**src/rtl/opc6_io_timer_irq.sv**
```systemverilog
// OPC6 I/O responder: interval timer, software interrupt latch
// and active-low interrupt request lines.
module opc6_io_timer_irq #(
  parameter logic [15:0] BASE           = 16'hFF00,
  parameter logic [7:0]  RESET_PRESCALE = 8'h00
) (
  input  logic        clk,
  input  logic        reset_b,
  input  logic        clken,
  input  logic [15:0] address,
  input  logic [15:0] wdata,
  input  logic        rnw,
  input  logic        vio,
  output logic [15:0] rdata,
  output logic [1:0]  int_b
);

  logic        en_q, en_d;
  logic        auto_q, auto_d;
  logic        ie0_q, ie0_d;
  logic        ie1_q, ie1_d;
  logic [7:0]  pre_q, pre_d;
  logic [15:0] reload_q, reload_d;
  logic [15:0] count_q, count_d;
  logic [7:0]  psc_q, psc_d;
  logic        tif_q, tif_d;
  logic        swif_q, swif_d;

  logic        sel;
  logic [2:0]  off;
  logic        wr;
  logic        tick;
  logic        expire;

  assign sel    = vio && (address[15:3] == BASE[15:3]);
  assign off    = address[2:0];
  assign wr     = sel && !rnw;
  assign tick   = en_q && (psc_q == 8'd0);
  assign expire = tick && (count_q == 16'd0);

  // Next-state: timer progress first, then bus writes override.
  always_comb begin
    en_d     = en_q;
    auto_d   = auto_q;
    ie0_d    = ie0_q;
    ie1_d    = ie1_q;
    pre_d    = pre_q;
    reload_d = reload_q;
    count_d  = count_q;
    psc_d    = psc_q;
    tif_d    = tif_q;
    swif_d   = swif_q;

    if (en_q) begin
      psc_d = tick ? pre_q : psc_q - 8'd1;
    end

    if (expire) begin
      if (auto_q) count_d = reload_q;
      else        en_d    = 1'b0;
    end else if (tick) begin
      count_d = count_q - 16'd1;
    end

    if (wr) begin
      unique case (off)
        3'd0: begin
          en_d   = wdata[0];
          auto_d = wdata[1];
          ie0_d  = wdata[2];
          ie1_d  = wdata[3];
          pre_d  = wdata[15:8];
          if (!en_q && wdata[0]) psc_d = wdata[15:8];
        end
        3'd1: reload_d = wdata;
        3'd2: count_d  = wdata;
        3'd3: begin
          if (wdata[0]) tif_d  = 1'b0;
          if (wdata[1]) swif_d = 1'b0;
        end
        3'd4: swif_d = 1'b1;
        default: ;
      endcase
    end

    // A timer expiry beats a simultaneous clear of TIF.
    if (expire) tif_d = 1'b1;
  end

  // State registers advance only on clock-enabled edges.
  always_ff @(posedge clk or negedge reset_b) begin
    if (!reset_b) begin
      en_q     <= 1'b0;
      auto_q   <= 1'b0;
      ie0_q    <= 1'b0;
      ie1_q    <= 1'b0;
      pre_q    <= RESET_PRESCALE;
      reload_q <= 16'h0000;
      count_q  <= 16'h0000;
      psc_q    <= 8'h00;
      tif_q    <= 1'b0;
      swif_q   <= 1'b0;
    end else if (clken) begin
      en_q     <= en_d;
      auto_q   <= auto_d;
      ie0_q    <= ie0_d;
      ie1_q    <= ie1_d;
      pre_q    <= pre_d;
      reload_q <= reload_d;
      count_q  <= count_d;
      psc_q    <= psc_d;
      tif_q    <= tif_d;
      swif_q   <= swif_d;
    end
  end

  // Zero-latency read mux; idle cycles return 0 for OR-ing.
  always_comb begin
    rdata = 16'h0000;
    if (sel && rnw) begin
      unique case (off)
        3'd0: rdata = {pre_q, 4'h0, ie1_q, ie0_q,
                       auto_q, en_q};
        3'd1: rdata = reload_q;
        3'd2: rdata = count_q;
        3'd3: rdata = {14'h0000, swif_q, tif_q};
        default: rdata = 16'h0000;
      endcase
    end
  end

  assign int_b[0] = !(tif_q && ie0_q);
  assign int_b[1] = !(swif_q && ie1_q);

endmodule
```
**config.mk**
```make
export PLATFORM = asap7
export DESIGN_NAME = opc6_io_timer_irq
export DESIGN_NICKNAME = d
export VERILOG_FILES = /design/src/rtl/opc6_io_timer_irq.sv
export SDC_FILE = /design/constraint.sdc
export NUM_CORES = 1
export LEC_CHECK = 0
export ABC_AREA = 1
export BUFFER_PORTS_ARGS = -buffer_cell BUFx4_ASAP7_75t_R
export CORE_MARGIN = 2
export CORE_UTILIZATION = 60
export CORNER = WC
export CTS_BUF_LIST = BUFx4_ASAP7_75t_R
export DETAILED_ROUTE_END_ITERATION = 6
export PLACE_DENSITY = 0.82
export REMOVE_ABC_BUFFERS = 1
export SYNTH_ARGS = -nofsm -noshare
export SYNTH_HDL_FRONTEND = slang
export SYNTH_SLANG_ARGS = --single-unit
```
**constraint.sdc**
```tcl
# times in ps, capacitances in fF
create_clock -name clk -period 592 [get_ports clk]
set_clock_uncertainty 20 [all_clocks]
set_input_delay 29.6 -clock clk [delete_from_list [all_inputs] [get_ports clk]]
set_output_delay 29.6 -clock clk [all_outputs]
set_load 2 [all_outputs]
```
==> flow_summary.ini, run 1 <==
[cts]
postCtsSetupRepairBufs = 0
cts_buffers = 5
cts_tree = built
htreeDepth = 2
clk_latency_ps = 92
clk_pin_slew_ps = 48
clkSinkCount = 54
cts_max_path_buffers = 2
hold_buffers = 37
cts_root_buf = BUFx4

[place]
dp_cells = 705
finalWeightedCongestion = 0.613
numPortBuffers = 54
dp_hpwl_um = 1220
pre_cts_ws_ps = 37.5

[floorplan]
start_util = 0.618
coreArea_um2 = 106
die_h_um = 14.5
die_area_um2 = 209
rows = 38
die_w_um = 14.5
io-pin-count = 55

[status]
status = completed

[power_and_ir_drop]
seq_power_share = 0.391
power.density_nw_per_um2 = 2660
p_comb_frac = 0.402
p_int_w = 0.000127
p_sw_w = 0.0000842
power.leakage_nw = 952
peakVddDrop_mv = 1.47
pwr-share-clk = 0.207
swShare = 0.397
power.total_w = 0.000212

[sta]
setup_viol_count_final = 0
slew_headroom = 0.399
drv_slew = 0
fin_crit_ps = 561
finalWorstSetupSlack_ps = 31.2
rsz0062_at_grt = false
worst_slew_pin_slew_ps = 192
final_hold_viol_count = 0
fmax_mhz = 1780
setup_tns_ps = 0
layout_worst_path_cycle_share = 0.947

[worst_hold_path]
hp-class = in2reg
worstHoldEndpoint = count_q[10]
min-delay-start = clken
worstHoldPathCells = 4

[critical_path]
timing.rr.end = count_q[6]
reg2reg_depth = 10
rrSetupSlack_ps = 31
end_kind = flop
crit_path_max_fanout = 6
reg2reg_from = count_q[0]
crit_type = reg2reg
worstSetupStartpointType = flop
arrival_ps = 600
required_ps = 631

[synthesis]
ys_ff_latch = 54
postSynthCellCount = 522
synth.cell_area_um2 = 65.8
ys_seq_area_frac = 0.311
ys.warnings.count = 1
postSynthAreaPerCell_um2 = 0.126
synthDistinctLibCells = 33

[layout]
syn2layout_area_growth_pct = 21.0
layout.cells.non_filler = 751
diodes = 0
nets = 711
register_area_um2 = 20.5
final_cell_mix = 62 x NOR2x1, 60 x BUFx4, 58 x NAND2x1
final_layout_size_suffix_gt1_frac = 0.307
fillers = 599
layout_commonest_cell = NOR2x1
multi_input_area_um2 = 40.9

[route]
drtIter0Drc = 87
wl_per_cell_um = 2.10
via_per_inst = 7.03
firstDrtPassIters = 4
vias = 5280
drt_wl_total_um = 1580
ant_nets = 0
drc = 0

[global_route]
grt_pass1_vias = 4970
grt_pass1_wl_um = 2500
grt_usage = 0.0907
grt_max_degree = 55
grt-ovfl-total = 0

[job]
drv_cap = 0
-- cells by family (layout without fill, tap and decap cells) --
kind of cell | count (synthesis) | in the layout | synth area share
xor+xnor | 11 | 11 | 0.0268
compound gates | 179 | 179 | 0.302
other cells | 1 | 54 | 0.000665
simple gates | 195 | 195 | 0.294
buf+inv | 82 | 182 | 0.0656
flops | 54 | 54 | 0.311
-- flip-flops by register name (all words and copies together) (netlist names) --
signal and flops:
psc_q 8, en_q 1, ie0_q 1, tif_q 1, auto_q 1, pre_q 8, swif_q 1, reload_q 16
count_q 16, ie1_q 1
-- cell usage after synthesis --
cell         count  area (um^2)
AND2x2          22         1.92
AND2x4           1        0.146
AND3x1          11        0.962
AND4x1           9        0.919
AO21x1          34         2.97
AO22x1           6        0.787
AO32x1           5        0.583
AOI211x1         2        0.350
AOI21x1         44         5.13
AOI22x1          1        0.146
BUFx2           19         1.39
BUFx3            1       0.0875
BUFx4f           1        0.117
DFFASRHQNx1     54         20.5
INVx1           57         2.49
INVx2            4        0.233
NAND2x1         58         5.07
NAND2x2          3        0.437
NAND3x1          6        0.962
NAND3x2          3        0.875
NOR2x1          62         5.42
NOR2x2           3        0.437
NOR3x1           9         1.44
OA211x2          5        0.583
OA21x2          31         3.16
OAI21x1         45         5.25
OAI22x1          6        0.875
OR2x2            3        0.262
OR3x1            4        0.350
OR4x1            1        0.102
TIEHIx1          1       0.0437
XNOR2x2          1        0.160
XOR2x2          10         1.60
-- layout make-up --
class | instances | area share
clock buffer | 6 | 0.00770
timing repair buffer | 113 | 0.127
clock inverter | 2 | 0.00202
tap | 76 | 0.0279
sequential | 54 | 0.257
inverter | 61 | 0.0343
multi-input combinational | 385 | 0.514
tie | 54 | 0.0297
-- worst max path at each step --
stage	start	to	slack, ps
5_1_grt	count_q[0]	count_q[6]	10
3_5_place_dp	count_q[0]	count_q[6]	38
3_3_place_gp	count_q[0]	count_q[6]	50
4_1_cts	count_q[0]	count_q[6]	33
2_1_floorplan	en_q	count_q[1]	-40
6_report	count_q[0]	count_q[6]	31
-- layer usage --
| metal | GRT usage | routed length, um | part of all wire | up-vias |
|---|---|---|---|---|
| M1 | - | - | - | 1991 |
| M2 | 0.202 | 525 | 0.33 | 2843 |
| M5 | 0.0233 | 49 | 0.031 | 2 |
| M3 | 0.189 | 795 | 0.50 | 403 |
| M4 | 0.0248 | 206 | 0.13 | 39 |
| M7 | 0 | 0 | 0 | - |
| M6 | 0 | 0 | 0 | 2 |
-- critical path: stages, from the launching register on --
cell,delay [ps]
DFFASRHQNx1,130
NAND2x2,47
NOR2x2,41
NAND3x2,40
INVx2,29
NAND2x1,35
NOR2x1,52
BUFx3,60
AOI21x1,28
NOR3x1,23
OAI21x1,24
-- power groups by stage --
stage,registers [W],clock network (W),logic [W]
after floorplan,0.0000845,0,0.0000640
after global routing,0.0000832,0.0000465,0.0000892
final,0.0000828,0.0000440,0.0000852
after detailed placement,0.0000850,0,0.0000811
after CTS,0.0000827,0.0000442,0.0000846
after global placement,0.0000848,0,0.0000797
-- metrics by stage --
stage	area (um^2)	hold WS [ps]	utilization
6_report	79.6	2.95	0.748
5_1_grt	79.6	4.65	0.748
4_1_cts	79.5	2.29	0.747
3_5_place_dp	75.9	60.2	0.714
3_3_place_gp	75.9	59.1	0.714
2_1_floorplan	66.5	-18.6	-
Note: power is estimated with default switching activity, not from simulation.
==> run 2: changes to the inputs <==
CORE_ASPECT_RATIO = 1.2   (was unset)
==> run 2 against run 1 <==
Wire length fell by 1.6%. Sequential power fell by 0.5%. Combinational power rose by 0.7%. Global-route usage barely moved. Sequential share of layout area barely moved. Critical path depth fell by 1. Worst hold slack got worse by 1.3 ps. Sequential cell count did not move. Count of clock-buffer cells in the layout fell by 1. Die area rose by 0.17%. Critical path type unchanged.
==> flow_summary.ini, run 2 (synthesis gave the netlist of run 1 again) <==
[status]
status = completed

[route]
drt_wl_total_um = 1550
firstDrtPassIters = 4
vias = 5285
ant_nets = 0
drtIter0Drc = 107
wl_m3_um = 880
m4_length_um = 144
drc = 0
wl_m2_um = 477
wl_per_cell_um = 2.05
via_per_inst = 6.97

[power_and_ir_drop]
seq_power_share = 0.394
peakVddDrop_mv = 1.55
p_sw_w = 0.0000834
power.leakage_nw = 943
p_comb_frac = 0.410
power.density_nw_per_um2 = 2630
p_int_w = 0.000125
swShare = 0.398
pwr-share-clk = 0.197

[sta]
finalWorstSetupSlack_ps = 40.3
rsz0062_at_grt = false
layout_worst_path_cycle_share = 0.932
fmax_mhz = 1810
slew_headroom = 0.376
setup_tns_ps = 0
final_hold_viol_count = 0
fin_crit_ps = 552
worst_slew_pin_slew_ps = 200
setup_viol_count_final = 0
whs_ps = 1.65
drv_slew = 0

[cts]
cts_buffers = 5
htreeDepth = 2
clk_latency_ps = 88
cts_max_path_buffers = 2
clk_pin_slew_ps = 47
cts_tree = built
cts_root_buf = BUFx4
clkSinkCount = 54

[worst_hold_path]
hp-class = in2async

[layout]
nets = 712
final_util = 0.757
fillers = 590
top_regs = count_q: 16 flops, reload_q: 16 flops
layout_commonest_cell = NOR2x1
diodes = 0
register_area_um2 = 20.5
multi_input_area_um2 = 40.9
syn2layout_area_growth_pct = 21.0
final_layout_size_suffix_gt1_frac = 0.308
final_cell_mix = 62 x NOR2x1, 59 x BUFx4, 58 x NAND2x1, 58 x BUFx2, 57 x INVx1
layout.cells.non_filler = 758

[global_route]
grt_pass1_vias = 5067
grt_usage = 0.0909
grt_pass1_wl_um = 2500
grt_max_degree = 55
grt-ovfl-total = 0

[critical_path]
rrSetupSlack_ps = 40
reg2reg_depth = 9
arrival_ps = 597
crit_path_max_fanout = 8
reg2reg_from = psc_q[0]
end_kind = flop
timing.rr.end = count_q[10]
required_ps = 638
crit_type = reg2reg
worstSetupStartpointType = flop

[floorplan]
io-pin-count = 55
coreArea_um2 = 105
die_area_um2 = 210
start_util = 0.625
rows = 41
die_w_um = 13.6
die_h_um = 15.5

[place]
dp_cells = 713
numPortBuffers = 54
finalWeightedCongestion = 0.602
pre_cts_ws_ps = 46.2
dp_hpwl_um = 1200

[job]
drv_cap = 0
## run 2: changes by cell type in the layout (fill, tap and decap cells not counted), sizes merged
cell / before / now
INV: 63 / 64
## run 2: worst max-delay path by stage
stage / start / endpoint / slack, ps
floorplan: en_q / count_q[1] / -40
global placement: psc_q[0] / count_q[10] / 51
detailed placement: psc_q[0] / count_q[10] / 46
CTS: psc_q[0] / count_q[10] / 44
global route: psc_q[0] / count_q[10] / 22
finish: psc_q[0] / count_q[10] / 40
## run 2: routing by layer
| layer | part of all wire | up-vias | global-route usage |
|---|---|---|---|
| M7 | 0 | - | 0 |
| M1 | - | 1993 | - |
| M4 | 0.093 | 47 | 0.0163 |
| M5 | 0.032 | 0 | 0.0231 |
| M6 | 0 | 0 | 0 |
| M2 | 0.31 | 2876 | 0.185 |
| M3 | 0.57 | 369 | 0.211 |
## run 2: worst max-delay path: stages, from the launching register on
cell         delay, ps
DFFASRHQNx1        126
NAND2x2             45
NOR2x2              38
NAND3x1             78
BUFx2               80
NOR3x1              32
XOR2x2              48
OAI21x1             21
OAI21x1             19
NAND2x1             17
## run 2: final cells by class
cell class | instances | area share
flip-flops and latches | 54 | 0.257
well taps | 82 | 0.0300
clock inverters | 3 | 0.00256
tie cells | 54 | 0.0297
repair buffers | 114 | 0.126
multi-input cells | 385 | 0.514
clock buffers | 5 | 0.00641
inverters | 61 | 0.0343
## run 2: stage by stage
step / power, W / area [um^2]
final: 0.000209 / 79.6
after global routing: 0.000217 / 79.6
after CTS: 0.000209 / 79.6
after detailed placement: 0.000166 / 76.1
after global placement: 0.000165 / 76.1
after floorplan: 0.000149 / 66.5
## run 2: what timing repair did
item | 4_1_cts | 5_1_grt
endpoints found under the hold margin | 106 | 0
setup buffers | 0 | 0
hold buffers | 37 | 0
## run 2: power by group through the flow
stage	Combinational, W	Clock, W	Sequential [W]
final	0.0000858	0.0000412	0.0000824
after global routing	0.0000899	0.0000438	0.0000830
after CTS	0.0000854	0.0000416	0.0000824
after detailed placement	0.0000817	0	0.0000847
after global placement	0.0000806	0	0.0000844
after floorplan	0.0000640	0	0.0000845
==> run 3: changes to the inputs <==
CAP_MARGIN = 15   (was unset)
clock period = 579 ps   (was 592 ps; I/O delays follow)
==> run 3 against run 2 <==
Sequential power up 2%. Worst hold slack worse by 0.34 ps. Die area unchanged. Design area about the same. Fmax up 1.5%. Via count up 0.34%. Count of clock-buffer cells in the layout unchanged. Clock power up 2%. Total power up 2.4%. Final cell count up 0.13%. Non-clock buffer count up 1. Critical path type unchanged. Critical endpoint is now count_q[9]. Largest cell class unchanged.
==> flow_summary.ini, run 3 (synthesis gave the netlist of run 1 again) <==
[power_and_ir_drop]
peakVddDrop_mv = 1.45
power.density_nw_per_um2 = 2690
power.total_w = 0.000214
power.leakage_nw = 946

[job]
drv_cap = 0

[cts]
cts_tree = built
cts_max_path_buffers = 2
hold_buffers = 37
postCtsSetupRepairBufs = 0
clkSinkCount = 54
cts_buffers = 5
clk_latency_ps = 89
htreeDepth = 2
cts_root_buf = BUFx4
clk_pin_slew_ps = 46

[floorplan]
io-pin-count = 55
die_h_um = 15.5
start_util = 0.625
die_w_um = 13.6
die_area_um2 = 210
coreArea_um2 = 105
rows = 41

[critical_path]
crit_path_max_fanout = 12
rrSetupSlack_ps = 35
end_kind = flop
timing.rr.end = count_q[9]
crit_type = reg2reg
reg2reg_depth = 10
arrival_ps = 585
required_ps = 620
worstSetupStartpointType = flop
reg2reg_from = count_q[0]

[worst_hold_path]
hp-class = in2async

[sta]
layout_worst_path_cycle_share = 0.939
slew_headroom = 0.391
rsz0062_at_grt = false
whs_ps = 1.32
fin_crit_ps = 544
fmax_mhz = 1840
worst_slew_pin_slew_ps = 195
drv_slew = 0
finalWorstSetupSlack_ps = 35.5
setup_viol_count_final = 0
final_hold_viol_count = 0

[place]
finalWeightedCongestion = 0.612
place_area_um2 = 76.2
dp_hpwl_um = 1190
dp_cells = 714
pre_cts_ws_ps = 45.6
numPortBuffers = 54

[global_route]
grt_pass1_vias = 5157
grt-ovfl-total = 0
grt_usage = 0.0910
grt_max_degree = 55
grt_pass1_wl_um = 2500

[route]
drc = 0
vias = 5303
wl_per_cell_um = 2.05
m4_length_um = 142
wl_m3_um = 873
firstDrtPassIters = 4
drtIter0Drc = 77
drt_wl_total_um = 1560
wl_m2_um = 482
via_per_inst = 6.99
ant_nets = 0

[layout]
final_layout_size_suffix_gt1_frac = 0.309
design_area_um2 = 79.7
nets = 713
final_cell_mix = 62 x NOR2x1, 59 x BUFx4, 59 x BUFx2
diodes = 0
top_regs = count_q: 16 flops, reload_q: 16 flops
layout.cells.non_filler = 759
syn2layout_area_growth_pct = 21.2
layout_commonest_cell = NOR2x1

[status]
status = completed
==> run 3: layout make-up <==
class                           count  area [um^2]
Sequential cell                    54         20.5
Fill cell                         560         25.5
Clock inverter                      3        0.204
Tie cell                           54         2.36
Multi-Input combinational cell    385         40.9
Tap cell                           82         2.39
Inverter                           61         2.73
Clock buffer                        5        0.510
Timing Repair Buffer              115         10.1
==> run 3: routing by layer <==
metal,vias up,share of wire,global-route usage
M7,-,0,0
M6,0,0,0
M5,0,0.037,0.0265
M4,56,0.091,0.0166
M3,354,0.56,0.209
M2,2898,0.31,0.184
M1,1995,-,-
==> run 3: power breakdown <==
part / internal [W] / switching, W
clock network: 0.0000139 / 0.0000282
logic: 0.0000378 / 0.0000494
registers: 0.0000763 / 0.00000793
total: 0.000128 / 0.0000856
==> run 3: worst max path at each step <==
| stage | from | end | cells past startpoint |
|---|---|---|---|
| after floorplan | en_q | count_q[1] | 7 |
| after global placement | psc_q[0] | count_q[11] | 8 |
| after detailed placement | count_q[0] | count_q[6] | 10 |
| after CTS | count_q[0] | count_q[9] | 10 |
| after global routing | count_q[0] | count_q[9] | 10 |
| final | count_q[0] | count_q[9] | 10 |
==> run 3: per-stage QoR <==
stage          utilization  setup TNS (ps)
2_1_floorplan            -            -454
3_3_place_gp         0.724               0
3_5_place_dp         0.724               0
4_1_cts              0.757               0
5_1_grt              0.757               0
6_report             0.757               0
==> run 3: critical path, stage by stage, from the launching register on <==
cell and delay (ps):
DFFASRHQNx1 131, NAND2x2 47, NOR2x2 41, NAND3x2 41, INVx2 29, NAND3x2 31, BUFx2 74, OAI21x1 34
AOI21x1 26, OAI21x1 19, NAND2x1 19
